==> src/rtl/serial_addsub_pkg.sv <==
// Shared FSM state encoding and counter sizing for the serial adder/subtractor.
package serial_addsub_pkg;

    typedef enum logic [1:0] {
        IDLE  = 2'b00,
        SHIFT = 2'b01,
        DONE  = 2'b10
    } state_t;

    function automatic int unsigned cnt_width(input int unsigned width);
        return $clog2(width + 1);
    endfunction

endpackage

==> src/rtl/serial_adder_subtractor_full_adder.sv <==
// One-bit combinational full adder used as the per-cycle bit slice.
module full_adder (
    input  logic a,
    input  logic b,
    input  logic cin,
    output logic s,
    output logic cout
);

    assign s    = a ^ b ^ cin;
    assign cout = (a & b) | (a & cin) | (b & cin);

endmodule

==> src/rtl/serial_adder_subtractor.sv <==
// Bit-serial adder/subtractor, LSB first, one bit per clock.
// Define SERIAL_ADDSUB_OVF_EN to add the registered signed-overflow output ovf.
module serial_adder_subtractor
    import serial_addsub_pkg::*;
#(
    parameter int WIDTH = 4
) (
    input  logic             clk,
    input  logic             rst,
    input  logic             start,
    input  logic             sel,
    input  logic [WIDTH-1:0] A,
    input  logic [WIDTH-1:0] B,
    output logic             busy,
    output logic             done,
    output logic [WIDTH-1:0] S,
    output logic             cout
`ifdef SERIAL_ADDSUB_OVF_EN
    ,
    output logic             ovf
`endif
);

    localparam int unsigned   CW   = cnt_width(WIDTH);
    localparam logic [CW-1:0] LAST = CW'(WIDTH - 1);

    state_t           state;
    logic [WIDTH-1:0] a_r;
    logic [WIDTH-1:0] b_r;
    logic             sel_r;
    logic             c_r;
    logic [CW-1:0]    cnt;
    logic             sum_bit;
    logic             carry_next;

    // Result register is one bit narrower: the final sum bit goes straight into S.
    logic [WIDTH-2:0] res_r;
    logic [WIDTH-1:0] res_ext;

    assign res_ext = {sum_bit, res_r};

    full_adder u_fa (
        .a    (a_r[0]),
        .b    (b_r[0] ^ sel_r),
        .cin  (c_r),
        .s    (sum_bit),
        .cout (carry_next)
    );

    always_ff @(posedge clk or posedge rst) begin
        if (rst) begin
            state <= IDLE;
            a_r   <= '0;
            b_r   <= '0;
            sel_r <= 1'b0;
            c_r   <= 1'b0;
            cnt   <= '0;
            res_r <= '0;
            busy  <= 1'b0;
            done  <= 1'b0;
            S     <= '0;
            cout  <= 1'b0;
`ifdef SERIAL_ADDSUB_OVF_EN
            ovf   <= 1'b0;
`endif
        end else begin
            case (state)
                IDLE: begin
                    done <= 1'b0;
                    if (start) begin
                        a_r   <= A;
                        b_r   <= B;
                        sel_r <= sel;
                        c_r   <= sel;
                        cnt   <= '0;
                        busy  <= 1'b1;
                        state <= SHIFT;
                    end
                end
                SHIFT: begin
                    a_r   <= a_r >> 1;
                    b_r   <= b_r >> 1;
                    c_r   <= carry_next;
                    res_r <= res_ext[WIDTH-1:1];
                    cnt   <= cnt + CW'(1);
                    if (cnt == LAST) begin
                        S     <= res_ext;
                        cout  <= carry_next;
`ifdef SERIAL_ADDSUB_OVF_EN
                        ovf   <= c_r ^ carry_next;
`endif
                        busy  <= 1'b0;
                        done  <= 1'b1;
                        state <= DONE;
                    end
                end
                DONE: begin
                    done  <= 1'b0;
                    state <= IDLE;
                end
                default: begin
                    busy  <= 1'b0;
                    done  <= 1'b0;
                    state <= IDLE;
                end
            endcase
        end
    end

endmodule

==> config.mk <==
export PLATFORM = ihp-sg13g2
export DESIGN_NAME = serial_adder_subtractor
export DESIGN_NICKNAME = d
export VERILOG_FILES = /design/src/rtl/serial_addsub_pkg.sv /design/src/rtl/serial_adder_subtractor_full_adder.sv /design/src/rtl/serial_adder_subtractor.sv
export SDC_FILE = /design/constraint.sdc
export NUM_CORES = 1
export LEC_CHECK = 0
export BUFFER_PORTS_ARGS = -buffer_cell sg13g2_buf_2
export CAP_MARGIN = 10
export CORE_AREA = 22 22 85 88
export CTS_CLUSTER_SIZE = 7
export DETAILED_ROUTE_END_ITERATION = 6
export DIE_AREA = 0 0 107 110
export GPL_TIMING_DRIVEN = 0
export HOLD_SLACK_MARGIN = 0.15
export PLACE_DENSITY = 0.81
export SLEW_MARGIN = 15
export SYNTH_ARGS = -nofsm -noshare
export SYNTH_HDL_FRONTEND = slang
export SYNTH_SLANG_ARGS = --single-unit
==> constraint.sdc <==
create_clock -name clk -period 2.6 [get_ports clk]
set_input_delay 0.26 -clock clk [delete_from_list [all_inputs] [get_ports clk]]
set_output_delay 0.26 -clock clk [all_outputs]
set_load 0.01 [all_outputs]
# --- Word-level counts from Yosys, hierarchy flattened ---
# Cells that the tools add are included.
op_classes:
  addsub: 1
  n_mul: 0
  div_mod_pow: 0
  order_cmp: 0
  eq_ne: 5
  shift: 0
  mux: 16
  bitwise: 9
  reduce_logical: 7
ops:
  columns: ["operator", "n"]
  rows:
  - ["case mux 4 bit (2 select lines)", 2]
  - ["two-way mux 4 bit", 2]
  - ["AND reduction 2 bit", 4]
  - ["case mux 3 bit (2 select lines)", 1]
  - ["two-way mux 1 bit", 5]
  - ["two-way mux 2 bit", 2]
  - ["inequality test 2 bit (second input constant)", 2]
  - ["case mux 2 bit (2 select lines)", 1]
  - ["adder 3 x 1 -> 3 bit (second input constant)", 1]
  - ["AND 1 bit", 3]
  - ["equality test 3 x 2 -> 1 bit (second input constant)", 1]
  - ["two-way mux 3 bit", 1]
  - ["case mux 1 bit (3 select lines)", 1]
  - ["AND reduction 3 bit", 1]
  - ["bitwise XOR 1 bit", 3]
  - ["equality test 2 x 1 -> 1 bit (second input constant)", 1]
  - ["equality test 2 bit (second input constant)", 1]
  - ["zero test 2 bit", 1]
  - ["OR 1 bit", 2]
  - ["case mux 1 bit (2 select lines)", 1]
  - ["nonzero test 2 bit", 1]
  - ["inverter 1 bit", 1]
totals:
  register_bits: 25
  latchBits: 0
  ramBits: 0
  mem_bits_ro: 0
  output_inout_bits: 7
  wordCells: 49
  mem_count: 0

# --- Depth between registers and ports, before layout ---
# Gate-level depths: netlist of the first run.
logic_depth:
  ltp_word: 5
  ltp_mapped: 6
  depth_no_buf: 4

# --- Hierarchy ---
# Synthesis of the first run repeated with hierarchy kept, for this count alone.
unflattened:
  hier_cells: 103
  area_unflattened_um2: 2029.8
by_module_without_submodules:
  columns: ["module", "instances", "cells_each", "area_each_um2"]
  rows:
  - ["serial_adder_subtractor", 1, 98, 1977.2]
  - ["full_adder", 1, 5, 52.6]

# --- Worst setup path after synthesis of the first run ---
# Ideal clock, no wire load.
synth_timing:
  kind: "reg2reg"
  from: "register cnt[0]"
  to: "register S[3]"
  setup_time_ps: 122
  arrival_ps: 750
  required_time_ps: 2478
  setup_slack_ps: 1728
  stages_incl_launch_ff: 5
  n_path_buf: 0
  cell_sequence: "dfrbpq_1 > nand3b_1 > or2_2 > inv_4 > mux2_1"
synth_between:
  elab_chain_len: 2
synth_rtl:
  columns: ["item", "line", "source"]
  rows:
  - ["from (decl)", "serial_adder_subtractor.sv:32", "logic [CW-1:0] cnt;"]
  - ["from (signal assigned)", "serial_adder_subtractor.sv:85", "cnt <= cnt + CW'(1);"]
  - ["equality test 3 x 2 -> 1 bit", "serial_adder_subtractor.sv:86", "if (cnt == LAST) begin"]
  - ["AND reduction 2 bit (no source line)", null, null]
  - ["to (signal assigned)", "serial_adder_subtractor.sv:87", "S <= res_ext;"]
  - ["to (decl)", "serial_adder_subtractor.sv:16", "output logic [WIDTH-1:0] S,"]
# Every way passes these cells.
# A chain may end at the register's enable or synchronous reset.

# --- Final worst setup path of the first run ---
layout_timing:
  from: "register state[0]"
  to: "register b_r[3]"
layout_between:
  elab_chain_len: 3
  elab_cells_between_ends: 6
  classes_between: "eq/ne: 2; mux: 1; reduce/logical: 3"
layout_rtl:
  columns: ["item", "line", "source"]
  rows:
  - ["from (decl)", "serial_adder_subtractor.sv:27", "state_t state;"]
  - ["from (signal assigned)", "serial_adder_subtractor.sv:52", "state <= IDLE;"]
  - ["from (signal assigned)", "serial_adder_subtractor.sv:77", "state <= SHIFT;"]
  - ["from (signal assigned)", "serial_adder_subtractor.sv:94", "state <= DONE;"]
  - ["equality test 2 x 1 -> 1 bit or zero test 2 bit (tied branches)", "serial_adder_subtractor.sv:67", "case (state)"]
  - ["nonzero test 2 bit (no source line) or inequality test 2 bit (tied branches)", null, null]
  - ["AND reduction 2 bit (no source line)", null, null]
  - ["to (signal assigned)", "serial_adder_subtractor.sv:82", "b_r <= b_r >> 1;"]
  - ["to (decl)", "serial_adder_subtractor.sv:29", "logic [WIDTH-1:0] b_r;"]
# Parallel ways exist; a longest one is shown, timed or not.

==> results.sh, run 1 <==
export IMPL_tightest_slew_ns=0.297
export IMPL_cts_root_buf="buf_2"
export IMPL_num_vias=864
export IMPL_maxCapViolCount=0
export IMPL_pin_count=19
export IMPL_dpl_hpwl_um=2560
export IMPL_clk_path_buf_depth=2
export IMPL_r2r_cells=7
export IMPL_final_util=0.577
export IMPL_synth_area_leaders="dfrbpq_1 (60%), o21ai_1 (12%), mux2_1 (8.9%)"
export IMPL_ys_types=24
export IMPL_period_minus_slack_ns=1.21
export IMPL_final_cells=137
export IMPL_hold_viol_final=0
export IMPL_crit_start="state[0]"
export IMPL_synth_net_count=115
export IMPL_r2r_start="state[0]"
export IMPL_synthXorXnorAreaFrac=0.0213
export IMPL_syn_area_per_cell_um2=19.9
export IMPL_cts_tree="done"
export IMPL_diodes=0
export IMPL_drv_fanout=0
export IMPL_leakagePower_nw=119
export IMPL_syn_to_final_growth_pct=13.8
export IMPL_cp_data_arrival_time_ns=1.29
export IMPL_crit_fanout=8
export IMPL_rsz0062_at_grt="false"
export IMPL_synth_top_cell_by_area="dfrbpq_1"
export IMPL_overflow=0
export IMPL_startpoint_type="flop"
export IMPL_fin_crit_sh=0.467
export IMPL_die_h_um=110
export IMPL_antenna_left=0
export IMPL_p_per_area_nw_per_um2=566
export IMPL_synth_simple_area_share=0.0674
export IMPL_tap_cell_count=0
export IMPL_cp_end_kind="flop"
export IMPL_synth_cells=103
export IMPL_routed_wl_um=3410
export IMPL_vdd_ir_drop_worst_uv=3240
export IMPL_die_w_um=107
export IMPL_cts_sinks=25
export IMPL_hp_start="B[3]"
export IMPL_fin_nets=148
export IMPL_finalPower_w=0.00132
export IMPL_grt_util_all_layers=0.0435
export IMPL_synth_comb_area_leader="compound AO/OA/AOI/OAI gates"
export IMPL_gp_congestion=0.503
export IMPL_crit_type="reg2reg"
export IMPL_cts_hold_buffers_added=0
export IMPL_max_slew_margin=0.882
export IMPL_core_area_um2=4040
export IMPL_synthMuxAreaShare=0.0887
export IMPL_finalMaxSlewViolations=0
export IMPL_hold_class="in2reg"
export IMPL_cts_setup_buffers=0
export IMPL_holdWs_ns=0.220
export IMPL_grt_pass1_vias=876
export IMPL_antenna_found_initial=0
export IMPL_cp_endpoint="b_r[3]"
export IMPL_nFillCells=223
export IMPL_drive_gt1_frac=0.212
export IMPL_h_tree_depth=2
export IMPL_setup_viol=0
export IMPL_reg2reg_to="b_r[3]"
export IMPL_rows=17
export IMPL_synthDominantCellAreaShare=0.598
export IMPL_fin_setup_tns_ns=0
export IMPL_drcViolationCount=0
export IMPL_syn_area_um2=2050
export IMPL_initial_core_util=0.507
export IMPL_clock_latency_ns=0.21
export IMPL_status="completed"
export IMPL_synth_seq_cells=25
export IMPL_grt_max_degree=9
export IMPL_numPortBuffers=18
export IMPL_crit_required_ns=2.68
export IMPL_grt_pass1_wl_um=5370
export IMPL_clock_skew_ns=0.0100
export IMPL_cts_resized_gates=0
export IMPL_yosys_warnings=1
export IMPL_dp_cells=129
export IMPL_ys_seq_area_frac=0.598
export IMPL_fp_dieArea_um2=11800
export IMPL_avgRoutedWirePerCell_um=24.9
export IMPL_synth_compound_area_frac=0.167
export IMPL_first_pass_iters=4
export IMPL_via_per_inst=6.31
export IMPL_drt_iter0_markers=69
export IMPL_cts_made_buffers=5
export IMPL_fmax_ghz=0.824
export IMPL_clk_pin_slew_ns=0.08
export IMPL_r2r_slack_ns=1.39
power breakdown:
part	internal (W)	switching, W	total, W
clock	0.0000422	0.0000827	0.000125
sequential	0.000742	0.0000689	0.000811
combinational	0.000205	0.000177	0.000382
total	0.000989	0.000328	0.00132
per-stage QoR:
stage          instance area, µm²  worst slack, ns
2_1_floorplan                2050             1.70
3_3_place_gp                 2210             1.49
3_5_place_dp                 2270             1.44
6_report                     2330             1.39
4_1_cts                      2330             1.41
5_1_grt                      2330             1.32
state kept, by name, indices dropped and copies added, names as in the netlist, 2 cells and up:
name,count
b_r,4
a_r,4
cnt,3
state,2
S,4
res_r,3
worst min-delay path by stage:
stage / end / slack (ns) / cells past startpoint
after CTS: b_r[3] / 0.22 / 3
after global placement: done / 0.28 / 2
after detailed placement: done / 0.28 / 2
final: b_r[3] / 0.22 / 3
after global routing: a_r[3] / 0.21 / 3
after floorplan: a_r[1] / 0.27 / 2
Yosys cell counts:
cell / instances
a21oi_1: 3
a221oi_1: 1
a22oi_1: 6
and2_1: 2
buf_1: 2
buf_2: 1
buf_4: 1
buf_8: 1
dfrbpq_1: 25
inv_1: 8
inv_4: 1
mux2_1: 10
nand2_1: 1
nand2b_1: 2
nand3_1: 1
nand3b_1: 1
nor2_1: 2
nor2b_1: 2
nor3_1: 1
o21ai_1: 26
or2_1: 1
or2_2: 2
xnor2_1: 2
xor2_1: 1
logic make-up after synthesis:
group,count (synthesis)
AOI/OAI and AO/OA,36
DFF,25
and+or+nand+nor,15
buffers and inverters,14
muxes,10
xor gates and xnor gates,3
area by class of cell:
class,instances,area (µm²),area share
Sequential cell,25,1220,0.526
Clock buffer,5,45.4,0.0195
Timing Repair Buffer,26,221,0.0950
Inverter,9,54.4,0.0234
Multi-Input combinational cell,64,706,0.303
Buffer,5,61.7,0.0265
Clock inverter,3,16.3,0.00701
per-layer routing:
metal / part of all wire / track usage / routed length (µm) / vias to the layer above
Metal5: 0 / 0 / 0 / -
Metal4: 0.020 / 0 / 68 / 0
Metal3: 0.49 / 0.0736 / 1680 / 11
Metal2: 0.49 / 0.103 / 1660 / 408
Metal1: - / - / - / 445
critical path, stage by stage (launching register included):
cell	delay, ns
dfrbpq_1	0.21
buf_8	0.08
buf_1	0.14
nor2_1	0.18
buf_2	0.14
buf_1	0.19
o21ai_1	0.09
o21ai_1	0.05
cells in the final DEF (no fill, tap or decap), types with 2 or more instances in the layout:
master	Yosys	routed
buf_1	2	10
dfrbpq_1	25	25
or2_2	2	2
and2_1	2	2
inv_1	8	11
nand2b_1	2	2
o21ai_1	26	26
xnor2_1	2	2
buf_2	1	24
nor2b_1	2	2
nor2_1	2	2
a21oi_1	3	3
a22oi_1	6	6
mux2_1	10	10
(Power assumes the default switching activity.)
==> run 2, diff against run 1 <==
--- a/config.mk
+++ b/config.mk
@@ -7,13 +7,13 @@
 export LEC_CHECK = 0
 export BUFFER_PORTS_ARGS = -buffer_cell sg13g2_buf_2
 export CAP_MARGIN = 10
-export CORE_AREA = 22 22 85 88
+export CORE_MARGIN = 22
+export CORE_UTILIZATION = 49
 export CTS_CLUSTER_SIZE = 7
 export DETAILED_ROUTE_END_ITERATION = 6
-export DIE_AREA = 0 0 107 110
 export GPL_TIMING_DRIVEN = 0
 export HOLD_SLACK_MARGIN = 0.15
-export PLACE_DENSITY = 0.81
+export PLACE_DENSITY = 0.79
 export SLEW_MARGIN = 15
 export SYNTH_ARGS = -nofsm -noshare
 export SYNTH_HDL_FRONTEND = slang
==> constraint.sdc (replaced) <==
create_clock -name clk -period 1 [get_ports clk]
set_input_delay 0.1 -clock clk [delete_from_list [all_inputs] [get_ports clk]]
set_output_delay 0.1 -clock clk [all_outputs]
set_load 0.01 [all_outputs]
==> run 2 against run 1 <==
Compared with the run above:
- combinational power increased to 2.8 times the previous value
- die area increased by 0.26%
- clock power increased to 2.6 times the previous value
- non-clock buffer count increased by 11
- cell count increased by 8.0%
- global-route usage increased by 0.17 points
- hold slack improved by 0.023 ns
- critical path depth unchanged
- total power increased to 2.7 times the previous value
- flip-flop and latch count unchanged
- final area increased by 8.1%
- worst setup slack got worse by 1.3 ns
- critical path type is now in2reg
==> results.sh, run 2 (synthesized netlist as in run 1, its figures left out) <==
export IMPL_diodes=0
export IMPL_crit_required_ns=1.08
export IMPL_routed_wl_um=3640
export IMPL_final_cells=148
export IMPL_numPortBuffers=18
export IMPL_switching_share=0.250
export IMPL_p_seq_frac=0.606
export IMPL_fin_nets=159
export IMPL_h_tree_depth=2
export IMPL_clock_power_share=0.092
export IMPL_cp_data_arrival_time_ns=1.04
export IMPL_drt_metal2_wl_um=2120
export IMPL_final_cell_mix="o21ai_1 (26), buf_2 (26), dfrbpq_1 (24), inv_1 (11)"
export IMPL_clk_path_buf_depth=2
export IMPL_drt_iter0_markers=135
export IMPL_antenna_found_initial=0
export IMPL_grt_pass1_vias=891
export IMPL_period_minus_slack_ns=0.963
export IMPL_syn_to_final_growth_pct=23.0
export IMPL_initial_core_util=0.526
export IMPL_startpoint_type="primary input"
export IMPL_final_util=0.647
export IMPL_metal2_usage=0.127
export IMPL_first_pass_iters=4
export IMPL_grt_util_all_layers=0.0452
export IMPL_max_slew_margin=0.888
export IMPL_dr_wl_metal3_um=1470
export IMPL_rows=16
export IMPL_fin_crit_sh=0.963
export IMPL_gp_congestion=0.494
export IMPL_overflow=0
export IMPL_fin_setup_tns_ns=0
export IMPL_hold_class="in2async"
export IMPL_gr_usage_metal3=0.0627
export IMPL_via_per_inst=6.01
export IMPL_drive_gt1_frac=0.223
export IMPL_fmax_ghz=1.04
export IMPL_core_area_um2=3890
export IMPL_avgRoutedWirePerCell_um=24.6
export IMPL_tap_cell_count=0
export IMPL_wl_metal4_um=57
export IMPL_slowest_stage="dlygate4sd3_1"
export IMPL_cts_sinks=25
export IMPL_drv_fanout=0
export IMPL_cts_tree="done"
export IMPL_finalMaxSlewViolations=0
export IMPL_top_regs="S x4, a_r x4, b_r x4"
export IMPL_clk_pin_slew_ns=0.08
export IMPL_dpl_hpwl_um=2610
export IMPL_crit_type="in2reg"
export IMPL_maxCapViolCount=0
export IMPL_tightest_slew_ns=0.280
export IMPL_preCtsSetupSlack_ns=-0.158
export IMPL_clock_skew_ns=0.00832
export IMPL_busiest_layer="Metal2"
export IMPL_die_h_um=109
export IMPL_status="completed"
export IMPL_grt_pass1_wl_um=5900
export IMPL_rsz0062_at_grt="false"
export IMPL_layout_setup_ws_ns=0.0366
export IMPL_antenna_left=0
export IMPL_crit_path_frequent_cell="buf_2"
export IMPL_p_int_w=0.00263
export IMPL_pin_count=19
export IMPL_drcViolationCount=0
export IMPL_combPwrFrac=0.302
export IMPL_setup_viol=0
export IMPL_grt_max_degree=9
export IMPL_crit_fanout=8
export IMPL_slowest_delay_ns=0.36
export IMPL_vdd_ir_drop_worst_uv=6580
export IMPL_hold_viol_final=0
export IMPL_fp_dieArea_um2=11800
export IMPL_clock_latency_ns=0.21
export IMPL_cp_end_kind="flop"
export IMPL_die_w_um=109
export IMPL_p_per_area_nw_per_um2=1390
export IMPL_dp_cells=129
export IMPL_cts_root_buf="buf_2"
export IMPL_crit_chain="dlygate4sd3_1, buf_2, nor2_2, buf_2, buf_2, o21ai_1, o21ai_1"
export IMPL_num_vias=890
export IMPL_cts_made_buffers=5
export IMPL_metal4_usage=0
export IMPL_power_switching_w=0.000878
export IMPL_leakagePower_nw=102
run 2: final timing paths:
| path | from | endpoint | slack, ns | cells after the start |
|---|---|---|---|---|
| worst max-delay path | start | b_r[1] | 0.04 | 7 |
| worst min-delay path | rst | b_r[0] | 0.24 | 3 |
| worst max register to register | state[0] | S[1] | 0.05 | 6 |
| worst min register to register | done | done | 0.30 | 2 |
| max in group asynchronous | rst | S[0] | 0.41 | 4 |
| min in group clk | done | done | 0.30 | 2 |
run 2: through the flow:
stage               hold slack (ns)  area [µm²]  power (W)
floorplan                     0.210        2050    0.00283
global placement              0.277        2210    0.00307
detailed placement            0.279        2270    0.00314
CTS                           0.250        2510    0.00352
global route                  0.253        2520    0.00369
finish                        0.243        2520    0.00351
run 2: final cells by class:
cell class                      count  area (µm²)
Buffer                              4        47.2
Multi-Input combinational cell     64         709
Timing Repair Buffer               38         419
Sequential cell                    25        1230
Clock inverter                      3        16.3
Inverter                            9        54.4
Clock buffer                        5        45.4
Fill cell                         195        1370
run 2: layer usage:
layer / vias to the layer above / share of wire
Metal1: 468 / -
Metal2: 409 / 0.58
Metal3: 13 / 0.40
Metal4: 0 / 0.016
Metal5: - / 0
run 2: power groups by stage:
| stage | registers, W | clock network (W) | logic, W |
|---|---|---|---|
| global placement | 0.00212 | 0 | 0.000944 |
| finish | 0.00213 | 0.000322 | 0.00106 |
| detailed placement | 0.00215 | 0 | 0.000993 |
| global route | 0.00216 | 0.000367 | 0.00116 |
| CTS | 0.00212 | 0.000331 | 0.00106 |
| floorplan | 0.00212 | 0 | 0.000712 |
run 2: what timing repair did:
action                                  CTS  global route
hold buffers                             10             0
hold endpoints to repair                 10             0
pin swaps                                 2             0
gates resized for setup                   6             2
endpoints found under the setup margin   14             8
setup buffers                             2             0
run 2: critical path: cells and delay by family:
family,cells,cell delay [ns]
buf+inv,4,0.69
compound gates,2,0.15
simple gates,1,0.10
